[config.mk]
export PLATFORM = ihp-sg13g2
export DESIGN_NAME = spi_reg_bank
export DESIGN_NICKNAME = d
export VERILOG_FILES = /design/src/rtl/spi_reg_bank.sv
export SDC_FILE = /design/constraint.sdc
export NUM_CORES = 1
export LEC_CHECK = 0
export BUFFER_PORTS_ARGS = -buffer_cell sg13g2_buf_2
export CAP_MARGIN = 25
export CORE_MARGIN = 17
export CORE_UTILIZATION = 51
export DETAILED_ROUTE_END_ITERATION = 16
export HOLD_SLACK_MARGIN = 0.15
export PLACE_DENSITY_LB_ADDON = 0.15
export SLEW_MARGIN = 25
export SYNTH_ARGS = -nofsm -noshare
export SYNTH_HDL_FRONTEND = slang
export SYNTH_SLANG_ARGS = --single-unit
[constraint.sdc]
create_clock -name clk -period 4.3 [get_ports clk]
set_clock_uncertainty 0.05 [all_clocks]
set_input_delay 0.86 -clock clk [delete_from_list [all_inputs] [get_ports clk]]
set_output_delay 0.86 -clock clk [all_outputs]
set_load 0.02 [all_outputs]
[src/rtl/spi_reg_bank.sv]
// -----------------------------------------------------------------------------
// spi_reg_bank
//
// SPI mode-0 peripheral in front of a bank of NUM_REGS configuration registers
// of DATA_W bits each. A frame is sent MSB first as {rw, addr, data}, where
// rw = 1 means write and rw = 0 means read. Writes are committed when cs_n
// rises, and only if the frame is well formed. Reads return the addressed
// register on CIPO during the data phase of the same frame.
//
// All SPI pins are asynchronous to clk. They pass through a synchroniser and
// are oversampled, so clk must run at least 8x faster than sclk.
//
// Optional feature (compile-time macro SPI_STATUS_EN):
//   When defined, a read-only status register sits at address NUM_REGS. It
//   holds a saturating 8-bit count of discarded write frames. When the macro
//   is undefined, that address behaves like any other unimplemented address.
//
// Ports
//   clk        in   system clock
//   rst_n      in   asynchronous active-low reset
//   sclk       in   SPI clock (async, idle low)
//   cs_n       in   SPI chip select, active low (async)
//   copi       in   SPI controller-out data (async)
//   cipo       out  SPI peripheral-out data; 0 when not returning read data
//   cipo_oe    out  CIPO pad output enable, follows synchronised !cs_n
//   regs_flat  out  register contents, register k at [k*DATA_W +: DATA_W]
//   wr_strobe  out  one-clk pulse after each committed write
//   wr_addr    out  address of the last committed write
//
// Handshake: there is no valid/ready pair on this block. regs_flat is always
// valid. A commit updates regs_flat and wr_addr on the same clk edge that
// raises wr_strobe, and wr_strobe stays high for exactly one clk.
// -----------------------------------------------------------------------------
module spi_reg_bank #(
    parameter int ADDR_W      = 7,
    parameter int DATA_W      = 8,
    parameter int NUM_REGS    = 5,
    parameter int SYNC_STAGES = 2
) (
    input  logic                         clk,
    input  logic                         rst_n,
    input  logic                         sclk,
    input  logic                         cs_n,
    input  logic                         copi,
    output logic                         cipo,
    output logic                         cipo_oe,
    output logic [NUM_REGS*DATA_W-1:0]   regs_flat,
    output logic                         wr_strobe,
    output logic [ADDR_W-1:0]            wr_addr
);

    localparam int FRAME_LEN = 1 + ADDR_W + DATA_W;
    localparam int SH_W      = ADDR_W + DATA_W;
    localparam int CNT_W     = $clog2(FRAME_LEN + 2);
    localparam int AW1       = ADDR_W + 1;
    localparam int FL_W      = $clog2(SYNC_STAGES + 2);

    localparam logic [CNT_W-1:0] CNT_ADDR   = CNT_W'(ADDR_W);
    localparam logic [CNT_W-1:0] CNT_FULL   = CNT_W'(FRAME_LEN);
    localparam logic [CNT_W-1:0] CNT_OVER   = CNT_W'(FRAME_LEN + 1);
    localparam logic [AW1-1:0]   NUM_REGS_X = AW1'(NUM_REGS);
    localparam logic [FL_W-1:0]  FLUSH_DONE = FL_W'(SYNC_STAGES + 1);

    // ------------------------------------------------------------------
    // Input synchronisers. The reset values model an idle bus.
    // ------------------------------------------------------------------
    logic [SYNC_STAGES-1:0] sclk_sync_q;
    logic [SYNC_STAGES-1:0] cs_sync_q;
    logic [SYNC_STAGES-1:0] copi_sync_q;
    logic                   sclk_hist_q;
    logic                   cs_hist_q;

    always_ff @(posedge clk or negedge rst_n) begin
        if (!rst_n) begin
            sclk_sync_q <= '0;
            cs_sync_q   <= '1;
            copi_sync_q <= '0;
            sclk_hist_q <= 1'b0;
            cs_hist_q   <= 1'b1;
        end else begin
            sclk_sync_q <= {sclk_sync_q[SYNC_STAGES-2:0], sclk};
            cs_sync_q   <= {cs_sync_q[SYNC_STAGES-2:0], cs_n};
            copi_sync_q <= {copi_sync_q[SYNC_STAGES-2:0], copi};
            sclk_hist_q <= sclk_sync_q[SYNC_STAGES-1];
            cs_hist_q   <= cs_sync_q[SYNC_STAGES-1];
        end
    end

    logic sclk_s, cs_s, copi_s;
    logic sclk_rise, sclk_fall, cs_fall, cs_rise;

    assign sclk_s    = sclk_sync_q[SYNC_STAGES-1];
    assign cs_s      = cs_sync_q[SYNC_STAGES-1];
    assign copi_s    = copi_sync_q[SYNC_STAGES-1];
    assign sclk_rise =  sclk_s & ~sclk_hist_q;
    assign sclk_fall = ~sclk_s &  sclk_hist_q;
    assign cs_fall   = ~cs_s   &  cs_hist_q;
    assign cs_rise   =  cs_s   & ~cs_hist_q;

    // ------------------------------------------------------------------
    // State
    // ------------------------------------------------------------------
    logic                         armed_q,     armed_d;
    logic                         rw_q,        rw_d;
    logic [CNT_W-1:0]             bit_cnt_q,   bit_cnt_d;
    logic [SH_W-1:0]              shift_q,     shift_d;
    logic [DATA_W-1:0]            rd_sh_q,     rd_sh_d;
    logic                         cipo_q,      cipo_d;
    logic [NUM_REGS*DATA_W-1:0]   regs_q,      regs_d;
    logic                         wr_strobe_q, wr_strobe_d;
    logic [ADDR_W-1:0]            wr_addr_q,   wr_addr_d;
    logic [FL_W-1:0]              flush_q,     flush_d;
    logic                         idle_seen_q, idle_seen_d;

`ifdef SPI_STATUS_EN
    logic [7:0]                   err_cnt_q,   err_cnt_d;
`endif

    logic [SH_W-1:0]   shift_next;
    logic [ADDR_W-1:0] rd_addr;
    logic [DATA_W-1:0] rd_data;
    logic [ADDR_W-1:0] frame_addr;
    logic [DATA_W-1:0] frame_data;
    logic              addr_in_range;
    logic              commit;

    // The rw bit is held in rw_q, so shift_q only collects {addr, data}.
    // Once the frame is exactly FRAME_LEN bits, shift_q holds {addr, data}.
    assign shift_next    = {shift_q[SH_W-2:0], copi_s};
    assign rd_addr       = shift_next[ADDR_W-1:0];
    assign frame_addr    = shift_q[DATA_W +: ADDR_W];
    assign frame_data    = shift_q[DATA_W-1:0];
    assign addr_in_range = ({1'b0, frame_addr} < NUM_REGS_X);

    // Readback mux. Unimplemented addresses read as zero.
    always_comb begin
        rd_data = '0;
        for (int k = 0; k < NUM_REGS; k++) begin
            if ({1'b0, rd_addr} == AW1'(k)) begin
                rd_data = regs_q[k*DATA_W +: DATA_W];
            end
        end
`ifdef SPI_STATUS_EN
        if ({1'b0, rd_addr} == NUM_REGS_X) begin
            rd_data = DATA_W'(err_cnt_q);
        end
`endif
    end

    // After reset the synchronised cs_n reads high even if the pin is low.
    // A release with the pin low would therefore look like a cs_n fall in
    // the middle of a frame. Arming is held off until the pipeline has
    // flushed and cs_n has been seen genuinely high.
    always_comb begin
        flush_d     = (flush_q == FLUSH_DONE) ? flush_q : flush_q + 1'b1;
        idle_seen_d = idle_seen_q | ((flush_q == FLUSH_DONE) & cs_s);
    end

    always_comb begin
        armed_d     = armed_q;
        rw_d        = rw_q;
        bit_cnt_d   = bit_cnt_q;
        shift_d     = shift_q;
        rd_sh_d     = rd_sh_q;
        cipo_d      = cipo_q;
        regs_d      = regs_q;
        wr_strobe_d = 1'b0;
        wr_addr_d   = wr_addr_q;
        commit      = 1'b0;

        if (cs_fall && idle_seen_q) begin
            armed_d   = 1'b1;
            rw_d      = 1'b0;
            bit_cnt_d = '0;
            shift_d   = '0;
            rd_sh_d   = '0;
            cipo_d    = 1'b0;
        end else if (cs_rise) begin
            armed_d = 1'b0;
            rd_sh_d = '0;
            cipo_d  = 1'b0;
            commit  = armed_q && rw_q && (bit_cnt_q == CNT_FULL) && addr_in_range;
            if (commit) begin
                for (int k = 0; k < NUM_REGS; k++) begin
                    if (frame_addr == ADDR_W'(k)) begin
                        regs_d[k*DATA_W +: DATA_W] = frame_data;
                    end
                end
                wr_addr_d   = frame_addr;
                wr_strobe_d = 1'b1;
            end
        end else if (armed_q && !cs_s) begin
            if (sclk_rise && (bit_cnt_q != CNT_OVER)) begin
                bit_cnt_d = bit_cnt_q + 1'b1;
                if (bit_cnt_q == '0) begin
                    rw_d = copi_s;
                end else begin
                    shift_d = shift_next;
                end
                // This sample completes the address field.
                if ((bit_cnt_q == CNT_ADDR) && !rw_q) begin
                    rd_sh_d = rd_data;
                end
            end else if (sclk_fall) begin
                // Zeros are shifted in behind the data, so cipo returns to 0
                // once the whole byte has gone out.
                cipo_d  = rd_sh_q[DATA_W-1];
                rd_sh_d = {rd_sh_q[DATA_W-2:0], 1'b0};
            end
        end
    end

`ifdef SPI_STATUS_EN
    // Counts every armed write frame that ends without a commit.
    always_comb begin
        err_cnt_d = err_cnt_q;
        if (cs_rise && armed_q && rw_q && !commit && (err_cnt_q != 8'hFF)) begin
            err_cnt_d = err_cnt_q + 8'd1;
        end
    end

    always_ff @(posedge clk or negedge rst_n) begin
        if (!rst_n) begin
            err_cnt_q <= '0;
        end else begin
            err_cnt_q <= err_cnt_d;
        end
    end
`endif

    always_ff @(posedge clk or negedge rst_n) begin
        if (!rst_n) begin
            armed_q     <= 1'b0;
            rw_q        <= 1'b0;
            bit_cnt_q   <= '0;
            shift_q     <= '0;
            rd_sh_q     <= '0;
            cipo_q      <= 1'b0;
            regs_q      <= '0;
            wr_strobe_q <= 1'b0;
            wr_addr_q   <= '0;
            flush_q     <= '0;
            idle_seen_q <= 1'b0;
        end else begin
            armed_q     <= armed_d;
            rw_q        <= rw_d;
            bit_cnt_q   <= bit_cnt_d;
            shift_q     <= shift_d;
            rd_sh_q     <= rd_sh_d;
            cipo_q      <= cipo_d;
            regs_q      <= regs_d;
            wr_strobe_q <= wr_strobe_d;
            wr_addr_q   <= wr_addr_d;
            flush_q     <= flush_d;
            idle_seen_q <= idle_seen_d;
        end
    end

    assign cipo      = cipo_q;
    assign cipo_oe   = ~cs_s;
    assign regs_flat = regs_q;
    assign wr_strobe = wr_strobe_q;
    assign wr_addr   = wr_addr_q;

endmodule

==> results of run 1 <==
[layout make-up]
class | instances | area (sq um) | area share (%)
clock buffers | 17 | 392 | 4.73
clock inverters | 6 | 32.7 | 0.394
inverters | 22 | 120 | 1.45
multi-input cells | 216 | 2570 | 31.1
flip-flops and latches | 90 | 4410 | 53.2
repair buffers | 87 | 757 | 9.13
[cell families (layout without fill, tap and decap cells)]
kind of cell / after synthesis / in the layout / synth area share (%)
xor+xnor: 5 / 5 / 0.999
mux: 50 / 50 / 12.8
compound gates: 58 / 58 / 7.90
buf+inv: 41 / 132 / 3.94
simple gates: 103 / 103 / 13.7
flops: 90 / 90 / 60.7
[state kept, by name, indices dropped and copies added, names as in the netlist, 2 cells and up]
| name | count |
|---|---|
| regs_flat | 40 |
| shift_q | 15 |
| rd_sh_q | 8 |
| wr_addr | 7 |
| bit_cnt_q | 5 |
| copi_sync_q | 2 |
| cs_sync_q | 2 |
| flush_q | 2 |
| sclk_sync_q | 2 |
[worst paths after layout]
| kind | slack (ps) | from | depth (start not counted) | end |
|---|---|---|---|---|
| hold reg to reg | 180 | cs_sync_q[1] | 0 | cs_hist_q |
| setup / recovery | 2340 | bit_cnt_q[3] | 5 | regs_flat[31] |
| max in group asynchronous | 2750 | rst_n | 4 | idle_seen_q |
| min in group asynchronous | 690 | rst_n | 1 | regs_flat[5] |
| setup reg to reg | 2340 | bit_cnt_q[3] | 5 | regs_flat[31] |
| hold / removal | 180 | cs_sync_q[1] | 0 | cs_hist_q |
[power by group through the flow]
stage / clock network (uW) / logic, uW / registers, uW
after floorplan: 0 / 22.2 / 1150
after global placement: 0 / 41.6 / 1150
after detailed placement: 0 / 42.3 / 1150
after CTS: 498 / 44.0 / 1140
after global routing: 529 / 48.2 / 1140
final: 487 / 43.5 / 1140
[routing by layer]
metal | wire length [um] | global-route usage [%]
Metal3 | 6030 | 12.6
Metal5 | 0 | 0
Metal4 | 427 | 0.0581
Metal2 | 6540 | 18.9
[worst reg2reg max path, delay by kind of cell (launching register included)]
kind,cells,stage delay (ps)
buffers and inverters,1,160
DFF,1,230
muxes,1,260
and+or+nand+nor,3,1150
[through the flow]
step | hold WS (ps) | area (sq um) | util, % | setup slack, ps | std cells
2_1_floorplan | 134 | 7270 | - | 2780 | 347
3_3_place_gp | 134 | 7810 | 56.0 | 2380 | 412
3_5_place_dp | 134 | 7810 | 56.0 | 2310 | 412
4_1_cts | 186 | 8280 | 59.4 | 2300 | 438
5_1_grt | 197 | 8280 | 59.4 | 2120 | 438
6_report | 183 | 8280 | 59.4 | 2340 | 438
[Yosys cell counts]
library cell,count
and3_1,2
nand3b_1,7
and2_1,7
buf_4,1
and4_1,1
nand2_1,8
or2_1,2
dfrbpq_1,90
xor2_1,2
mux4_1,1
o21ai_1,18
nor2_1,17
buf_1,14
buf_2,3
a21oi_1,14
xnor2_1,3
a22oi_1,25
nor3_1,16
nand2b_2,1
buf_8,1
a21o_1,1
nand4_1,4
nand3_1,6
nor4_2,4
mux2_1,49
nand2b_1,13
inv_1,22
or3_1,1
nor2b_1,12
nor4_1,2
==> metrics.md, run 1 <==
| Metric | Value |
|---|---|
| First-pass DRT Iterations | 4 |
| Ant diodes | 0 |
| CP endpoint kind | register |
| Setup_tns | 0 ps |
| Most frequent cells in the layout | dfrbpq_1, buf_2, mux2_1 |
| Port bufs | 54 |
| Fin crit share | 45.7% |
| Post-route minimum period | between 1500 and 2000 ps |
| First-pass GRT wire length | just over 20000 um |
| Hold-fix buffers at CTS | 3 |
| PD cells | 201 nW/um^2 |
| Syn_nets | between 300 and 400 |
| Die Wd | roughly 150 um |
| Post-Synthesis Cells | 347 |
| Routed Antenna Nets | 0 |
| Clock-pin slew on the worst setup and hold paths | 40 ps |
| Pleak | 0.396 uW |
| Slowest cell on the critical path | nand4_1 |
| Seq/Total Area, Yosys | 60.7% |
| Tightest Pin Transition | 689 ps |
| Crit path DAT | about 2100 ps |
| Synth area leader | dfrbpq_1 |
| Cell variety after synth | 30 |
| CTS tree | built |
| Overflow after GRT | 0 |
| Top cell by count, worst path | nand4_1 |
| Final wirelength | 13000 um |
| Pin count of the biggest net entering global routing | 17 |
| Power Internal | approximately 1400 uW |
| WL/cell | 29.7 um |
| Clock Power Share | 29.2% |
| First DRT Iteration DRCs | roughly 160 |
| Overall Power | 1670 uW |
| Die Y | 153 um |
| CP max FO | 8 |
| DR vias/cell | 6.41 |
| Post-CTS setup-driven buffer insertion count | 0 |
| Vias in the first global route | 3009 |
| Top cell type's share of synthesized area | 60.7% |
| Placer congestion estimate | 0.480 |
| Hold crit path type | register to register |
| Startpoint Class | register |
| Clock latency on the worst-skew pair | 330 ps |
| Number of buffers and inverters on the critical path | 1 |
| Fill count | 732 |
| Comb pwr share | 2.6% |
| Synthesized flop and latch total | 90 |
| Clk buf depth | 2 |
| Num ports | 55 |
| Final HPWL DP | 9890 um |
| Worst path cell trace | nor4_1 -> nand4_1 -> inv_1 -> nand4_1 -> mux2_1 |
| Max-Cap Viols | 0 |
| DRC viols | 0 |
| Ys Warns | 1 |
| Largest cells by area after synthesis | dfrbpq_1, mux2_1, a22oi_1 |
| Via Count | about 2800 |
| Area Overhead vs Synth | 14.0% |
| Num rows | 31 |
| Share of post-route cells with drive strength above 1 | 17.4% |
| Num CTS Buffers | 17 |
| Final slew viol count | 0 |
| Final setup viols | 0 |
| Kind of critical path | register to register |
| Total global-route track usage | 7.70% |
| Delay-heaviest family, CP | simple AND/OR/NAND/NOR gates |
| Most common cell after layout, fill and taps aside | dfrbpq_1 |
| Post-CTS sizing | 0 |
| RSZ-0062 raised after global routing | no |
| Starting Density | 52.1% |
| Fin nets | 439 |
| Max-fanout violation count | 1 |
| Post-Syn Area per Cell | 20.9 sq um |
| Psw | 235 uW |
| VDD IR-drop max | roughly 2.6 mV |
| Status | finished with violations |
| Synthesized area | 7270 sq um |
| Root buffer cell | buf_4 |
| CP peak stage delay | 600 ps |
| Flop pwr share | 68.2% |
| Slew margin rel. | 72.5% |
| F_max | between 500 and 600 MHz |
| Initial antenna violation count | 0 |
| WP data required | around 4500 ps |
| Placeable Area | 13900 sq um |
| DIE AREA | 23500 sq um |
| Final hold violations | 0 |
| Failing checks | max-fanout violations |
| Tapcells | 0 |
| Htree depth | 4 |
| Net Sw Frac | 14.1% |
| CTS Sinks | 90 |
Note: power is estimated with default switching activity, not from simulation.
==> run 2, diff against run 1 <==
- clock period: 4.3 -> 1.79 ns (I/O delays scaled with it)
==> run 2 against run 1 <==
  * Clock-buffer cell count unchanged
  * Global-route usage up 0.15 points
  * Die area did not move
  * Critical endpoint is now regs_flat[1]
  * Flip-flop and latch count stayed put
  * Critical path depth up 1
  * Register-to-register slack worse by 2200 ps
  * Final area is 1.6% higher
  * Cell count rose by 2.7%
  * The run still ends with max-fanout violations unresolved
==> metrics.md, run 2 (synthesis gave the netlist of run 1 again) <==
| Metric | Value |
|---|---|
| Register area | 4410 sq um (unchanged) |
| Max-fanout violation count | 1 (unchanged) |
| Post-CTS sizing | 0 (unchanged) |
| Overflow after GRT | 0 (unchanged) |
| Ant diodes | 0 (unchanged) |
| Num ports | 55 (unchanged) |
| Starting Density | 52.1% (unchanged) |
| RSZ-0062 raised after global routing | no |
| First DRT Iteration DRCs | 125 (-20%) |
| CP endpoint kind | register |
| Placed cell areas | 7910 sq um (+1.2%) |
| Num CTS Buffers | 17 (unchanged) |
| Hold crit path type | register to register |
| Setup_tns | 0 ps (unchanged) |
| Clock-pin slew on the worst setup and hold paths | 30 ps (about the same) |
| Die Wd | 153 um (unchanged) |
| DRC viols | 0 (unchanged) |
| VDD IR-drop max | 4.14 mV (+58%) |
| F_max | 622 MHz (+22%) |
| CTS Sinks | 90 (unchanged) |
| Hold-fix buffers at CTS | 5 (+2) |
| Area Overhead vs Synth | 15.7% |
| First-pass GRT wire length | 20900 um (+3.2%) |
| Fill count | 708 (-3.3%) |
| Final HPWL DP | 9730 um (-1.6%) |
| DIE AREA | 23500 sq um (unchanged) |
| Status | finished with violations |
| Placer congestion estimate | 0.477 (-0.58%) |
| R2R depth | 6 (+1) |
| Startpoint Class | register |
| Kind of critical path | register to register |
| Hold Crit Depth | 0 (unchanged) |
| Tightest Pin Transition | 457 ps (-232 ps) |
| Clock latency on the worst-skew pair | 340 ps (about the same) |
| PD cells | 478 nW/um^2 (+140%) |
| Root buffer cell | buf_4 |
| Die Y | 153 um (unchanged) |
| Fin crit share | 89.8% (+44 points) |
| Layout Utilization | 60.3% (+0.92 points) |
| WL/cell | 29.0 um (-2.4%) |
| Via Count | 2810 (+0.11%) |
| Multi-input gate area | 2570 sq um (unchanged) |
| Num rows | 31 (unchanged) |
| Post-CTS setup-driven buffer insertion count | 0 (unchanged) |
| Final hold violations | 0 (unchanged) |
| Clk buf depth | 2 (unchanged) |
| Final setup viols | 0 (unchanged) |
| Vias in the first global route | 3112 (+3.4%) |
| Initial antenna violation count | 0 (unchanged) |
| DR vias/cell | 6.24 (-2.6%) |
| Post-route minimum period | 1610 ps (-357 ps) |
| WP data required | 1960 ps (-2510 ps) |
| Final Cell Area | 8410 sq um (+1.6%) |
| Most frequent cells in the layout | dfrbpq_1, buf_2, mux2_1 |
| R2R setup slack | 180 ps (-2150 ps) |
| Share of post-route cells with drive strength above 1 | 18.0% (+0.65 points) |
| Crit path DAT | 1770 ps (-360 ps) |
| Slew margin rel. | 81.8% (+9.2 points) |
| Pleak | 0.395 uW (-0.26%) |
| Max FFs per register | 40 (unchanged) |
| CP max FO | 8 (unchanged) |
| Total global-route track usage | 7.85% (+0.15 points) |
| Tapcells | 0 (unchanged) |
| Routed Antenna Nets | 0 (unchanged) |
| Htree depth | 4 (unchanged) |
| Final wirelength | 13000 um (+0.24%) |
| Max-Cap Viols | 0 (unchanged) |
| Most common cell after layout, fill and taps aside | dfrbpq_1 |
| Post-route insts no fill | 450 (+2.7%) |
| Placeable Area | 13900 sq um (unchanged) |
| Pin count of the biggest net entering global routing | 17 (unchanged) |
| Placed insts | 422 (+2.4%) |
| Port bufs | 54 (unchanged) |
| CTS tree | built |
| Failing checks | max-fanout violations |
| Final slew viol count | 0 (unchanged) |
| First-pass DRT Iterations | 4 (unchanged) |
| Fin nets | 451 (+2.7%) |
==> run 2: cell count changes in the layout (fill, tap and decap cells not counted) <==
cell,previous run,this run
dlygate4sd3_1,3,5
buf_8,16,17
buf_2,54,58
buf_1,30,35
==> run 2: through the flow <==
| step | total power (uW) | hold WS [ps] | setup slack [ps] |
|---|---|---|---|
| finish | 4020 | 152 | 183 |
| global route | 4140 | 156 | 24.2 |
| CTS | 4040 | 157 | 148 |
| detailed placement | 2860 | 134 | 167 |
| global placement | 2860 | 134 | 223 |
| floorplan | 2810 | 134 | 274 |
==> run 2: path summary, 6_finish.rpt <==
path                                    from           end
worst max register to register  bit_cnt_q[1]  regs_flat[1]
worst min register to register  cs_sync_q[0]  cs_sync_q[1]
min in group asynchronous              rst_n  regs_flat[6]
worst min-delay path            cs_sync_q[0]  cs_sync_q[1]
max in group asynchronous              rst_n  bit_cnt_q[3]
worst max-delay path            bit_cnt_q[1]  regs_flat[1]
==> run 2: where the power goes <==
group | internal [uW] | switching (uW) | total (uW)
registers | 2720 | 14.1 | 2730
clock network | 684 | 493 | 1180
logic | 43.6 | 65.3 | 109
==> run 2: layer usage <==
metal / share of wire [%] / wire length [um] / global-route usage [%]
Metal4: 0.87 / 113 / 0
Metal2: 52 / 6730 / 18.7
Metal5: 0.038 / 5 / 0
Metal3: 47 / 6180 / 13.3
==> run 2: final cells by class <==
type,count,share of cell area [%]
Inverter,22,1.42
Multi-Input combinational cell,216,30.6
Clock buffer,17,4.66
Sequential cell,90,52.4
Clock inverter,6,0.388
Timing Repair Buffer,99,10.5
==> run 2: worst max-delay path, cell delays in order (launching register included) <==
cell and delay (ps):
dfrbpq_1 240, nor4_1 220, nand4_1 240, buf_1 210
nor4_2 140, buf_2 190, mux2_1 200
==> run 3, diff against run 2 <==
- BUFFER_PORTS_ARGS: -buffer_cell sg13g2_buf_2 -> unset
- DONT_BUFFER_PORTS: unset -> 1
==> run 3 against run 2 <==
  * The run still ends with max-fanout violations unresolved
  * Sequential share of layout area grew 3.5 points
  * Routed wire length is 1.9% lower
  * First-iteration DRC count is 42% higher
==> metrics.md, run 3 (synthesis gave the netlist of run 1 again) <==
| Metric | Value |
|---|---|
| DIE AREA | 23500 sq um (unchanged) |
| Top cell by count, worst path | buf_1 |
| Final setup viols | 0 (unchanged) |
| F_max | 616 MHz (-1.1%) |
| Htree depth | 4 (unchanged) |
| Port bufs | 0 (-100%) |
| Layout Utilization | 56.5% (-3.8 points) |
| Clk buf depth | 2 (unchanged) |
| Failing checks | max-fanout violations |
| Setup ws final | 165 ps (-17.5 ps) |
| First-pass GRT wire length | 19800 um (-5.1%) |
| PD cells | 511 nW/um^2 (+6.9%) |
| Placer congestion estimate | 0.492 (+3.1%) |
| CP max FO | 8 (unchanged) |
| Ant diodes | 0 (unchanged) |
| Hold-fix buffers at CTS | 6 (+1) |
| Num rows | 31 (unchanged) |
| Worst path cell trace | nor4_1 -> nand4_1 -> buf_1 -> nor4_2 -> buf_1 -> mux2_1 |
| Slowest cell on the critical path | buf_1 |
| DRC viols | 0 (unchanged) |
| Area Overhead vs Synth | 8.49% |
| Most common cell after layout, fill and taps aside | dfrbpq_1 |
| Setup_tns | 0 ps (unchanged) |
| Num ports | 55 (unchanged) |
| Final wirelength | 12800 um (-1.9%) |
| Multi-input gate area | 2570 sq um (unchanged) |
| Fin Hold WS | 193 ps (+40.2 ps) |
| Number of buffers and inverters on the critical path | 2 (unchanged) |
| Initial antenna violation count | 0 (unchanged) |
| Clock-pin slew on the worst setup and hold paths | 40 ps (about the same) |
| Num CTS Buffers | 17 (unchanged) |
| Fin crit share | 90.8% (+0.98 points) |
| Final slew viol count | 0 (unchanged) |
| Clock latency on the worst-skew pair | 340 ps (about the same) |
| Starting Density | 52.1% (unchanged) |
| Post-CTS setup-driven buffer insertion count | 0 (unchanged) |
| Register area | 4410 sq um (unchanged) |
| Delay-heaviest family, CP | simple AND/OR/NAND/NOR gates |
| Total global-route track usage | 7.62% (-0.23 points) |
| CP peak stage delay | 270 ps (+30 ps) |
| DR vias/cell | 6.98 (+12%) |
| Max-Cap Viols | 0 (unchanged) |
| Slew margin rel. | 78.9% (-2.9 points) |
| WL/cell | 33.3 um (+15%) |
| First-pass DRT Iterations | 4 (unchanged) |
| Pre-CTS setup slack | 188 ps (+20.9 ps) |
| CTS Sinks | 90 (unchanged) |
| R2R setup slack | 170 ps (-20 ps) |
| Crit path DAT | 1790 ps (+20 ps) |
| Flop pwr share | 67.8% (-0.2 points) |
| Clock Power Share | 29.5% (+0.2 points) |
| Tapcells | 0 (unchanged) |
| Root buffer cell | buf_4 |
| Vias in the first global route | 2808 (-9.8%) |
| RSZ-0062 raised after global routing | no |
| Overflow after GRT | 0 (unchanged) |
| Post-CTS sizing | 0 (unchanged) |
| Tightest Pin Transition | 530 ps (+73.3 ps) |
| Max FFs per register | 40 (unchanged) |
| Die Y | 153 um (unchanged) |
| Pleak | 0.430 uW (+8.8%) |
| Placeable Area | 13900 sq um (unchanged) |
| Kind of critical path | register to register |
| Status | finished with violations |
| Comb pwr share | 2.7% (about the same) |
| Routed Antenna Nets | 0 (unchanged) |
| Startpoint Class | register |
| CTS tree | built |
| Via Count | 2682 (-4.6%) |
| Power Internal | 3450 uW (about the same) |
| First DRT Iteration DRCs | 178 (+42%) |
| Psw | 580 uW (+1.4%) |
| Final hold violations | 0 (unchanged) |
| Overall Power | 4030 uW (+0.20%) |
| Fin nets | 385 (-15%) |
| Max-fanout violation count | 5 (+4) |
| Share of post-route cells with drive strength above 1 | 5.99% (-12 points) |
| Final HPWL DP | 8920 um (-8.3%) |
| WP data required | 1960 ps (about the same) |
| Die Wd | 153 um (unchanged) |
| VDD IR-drop max | 4.17 mV (+0.63%) |
| Post-route minimum period | 1620 ps (+17.5 ps) |
| Fill count | 691 (-2.4%) |
| CP endpoint kind | register |
| Pin count of the biggest net entering global routing | 91 (+74) |
| Net Sw Frac | 14.4% (+0.17 points) |
| Most frequent cells in the layout | dfrbpq_1, mux2_1, inv_1 |
| Hold crit path type | register to register |
run 3: path summary, 6_finish.rpt:
path,start,end,depth (start not counted)
setup / recovery,bit_cnt_q[3],regs_flat[5],6
hold / removal,sclk_sync_q[1],sclk_hist_q,0
setup reg to reg,bit_cnt_q[3],regs_flat[5],6
hold reg to reg,sclk_sync_q[1],sclk_hist_q,0
max in group asynchronous,rst_n,rd_sh_q[7],1
min in group asynchronous,rst_n,regs_flat[24],1
run 3: cell type report:
type,count,area share [%]
clock buffer,17,4.97
clock inverter,6,0.414
inverter,22,1.52
multi-input combinational,216,32.6
sequential,90,55.9
timing repair buffer,33,4.56
run 3: worst register-to-register path, stage delays in order (launching register included):
cell	delay, ps
dfrbpq_1	230
nor4_1	250
nand4_1	230
buf_1	140
nor4_2	120
buf_1	270
mux2_1	220
run 3: power groups by stage:
stage / Combinational, uW / Sequential (uW) / Clock [uW]
5_1_grt: 118 / 2730 / 1290
6_report: 108 / 2730 / 1190
4_1_cts: 74.3 / 2730 / 1210
3_5_place_dp: 66.6 / 2760 / 0
2_1_floorplan: 53.4 / 2760 / 0
3_3_place_gp: 66.0 / 2760 / 0
run 3: metal layers:
metal   wire (um)  track usage [%]  vias up
Metal4        434                0        0
Metal5          0                0        -
Metal3       6130             12.9       67
Metal1          -                -     1369
Metal2       6210             18.1     1246
run 3: metrics by stage:
step	cell area (sq um)	std cells
finish	7890	384
global route	7890	384
global placement	7270	351
CTS	7790	380
detailed placement	7270	351
floorplan	7270	347
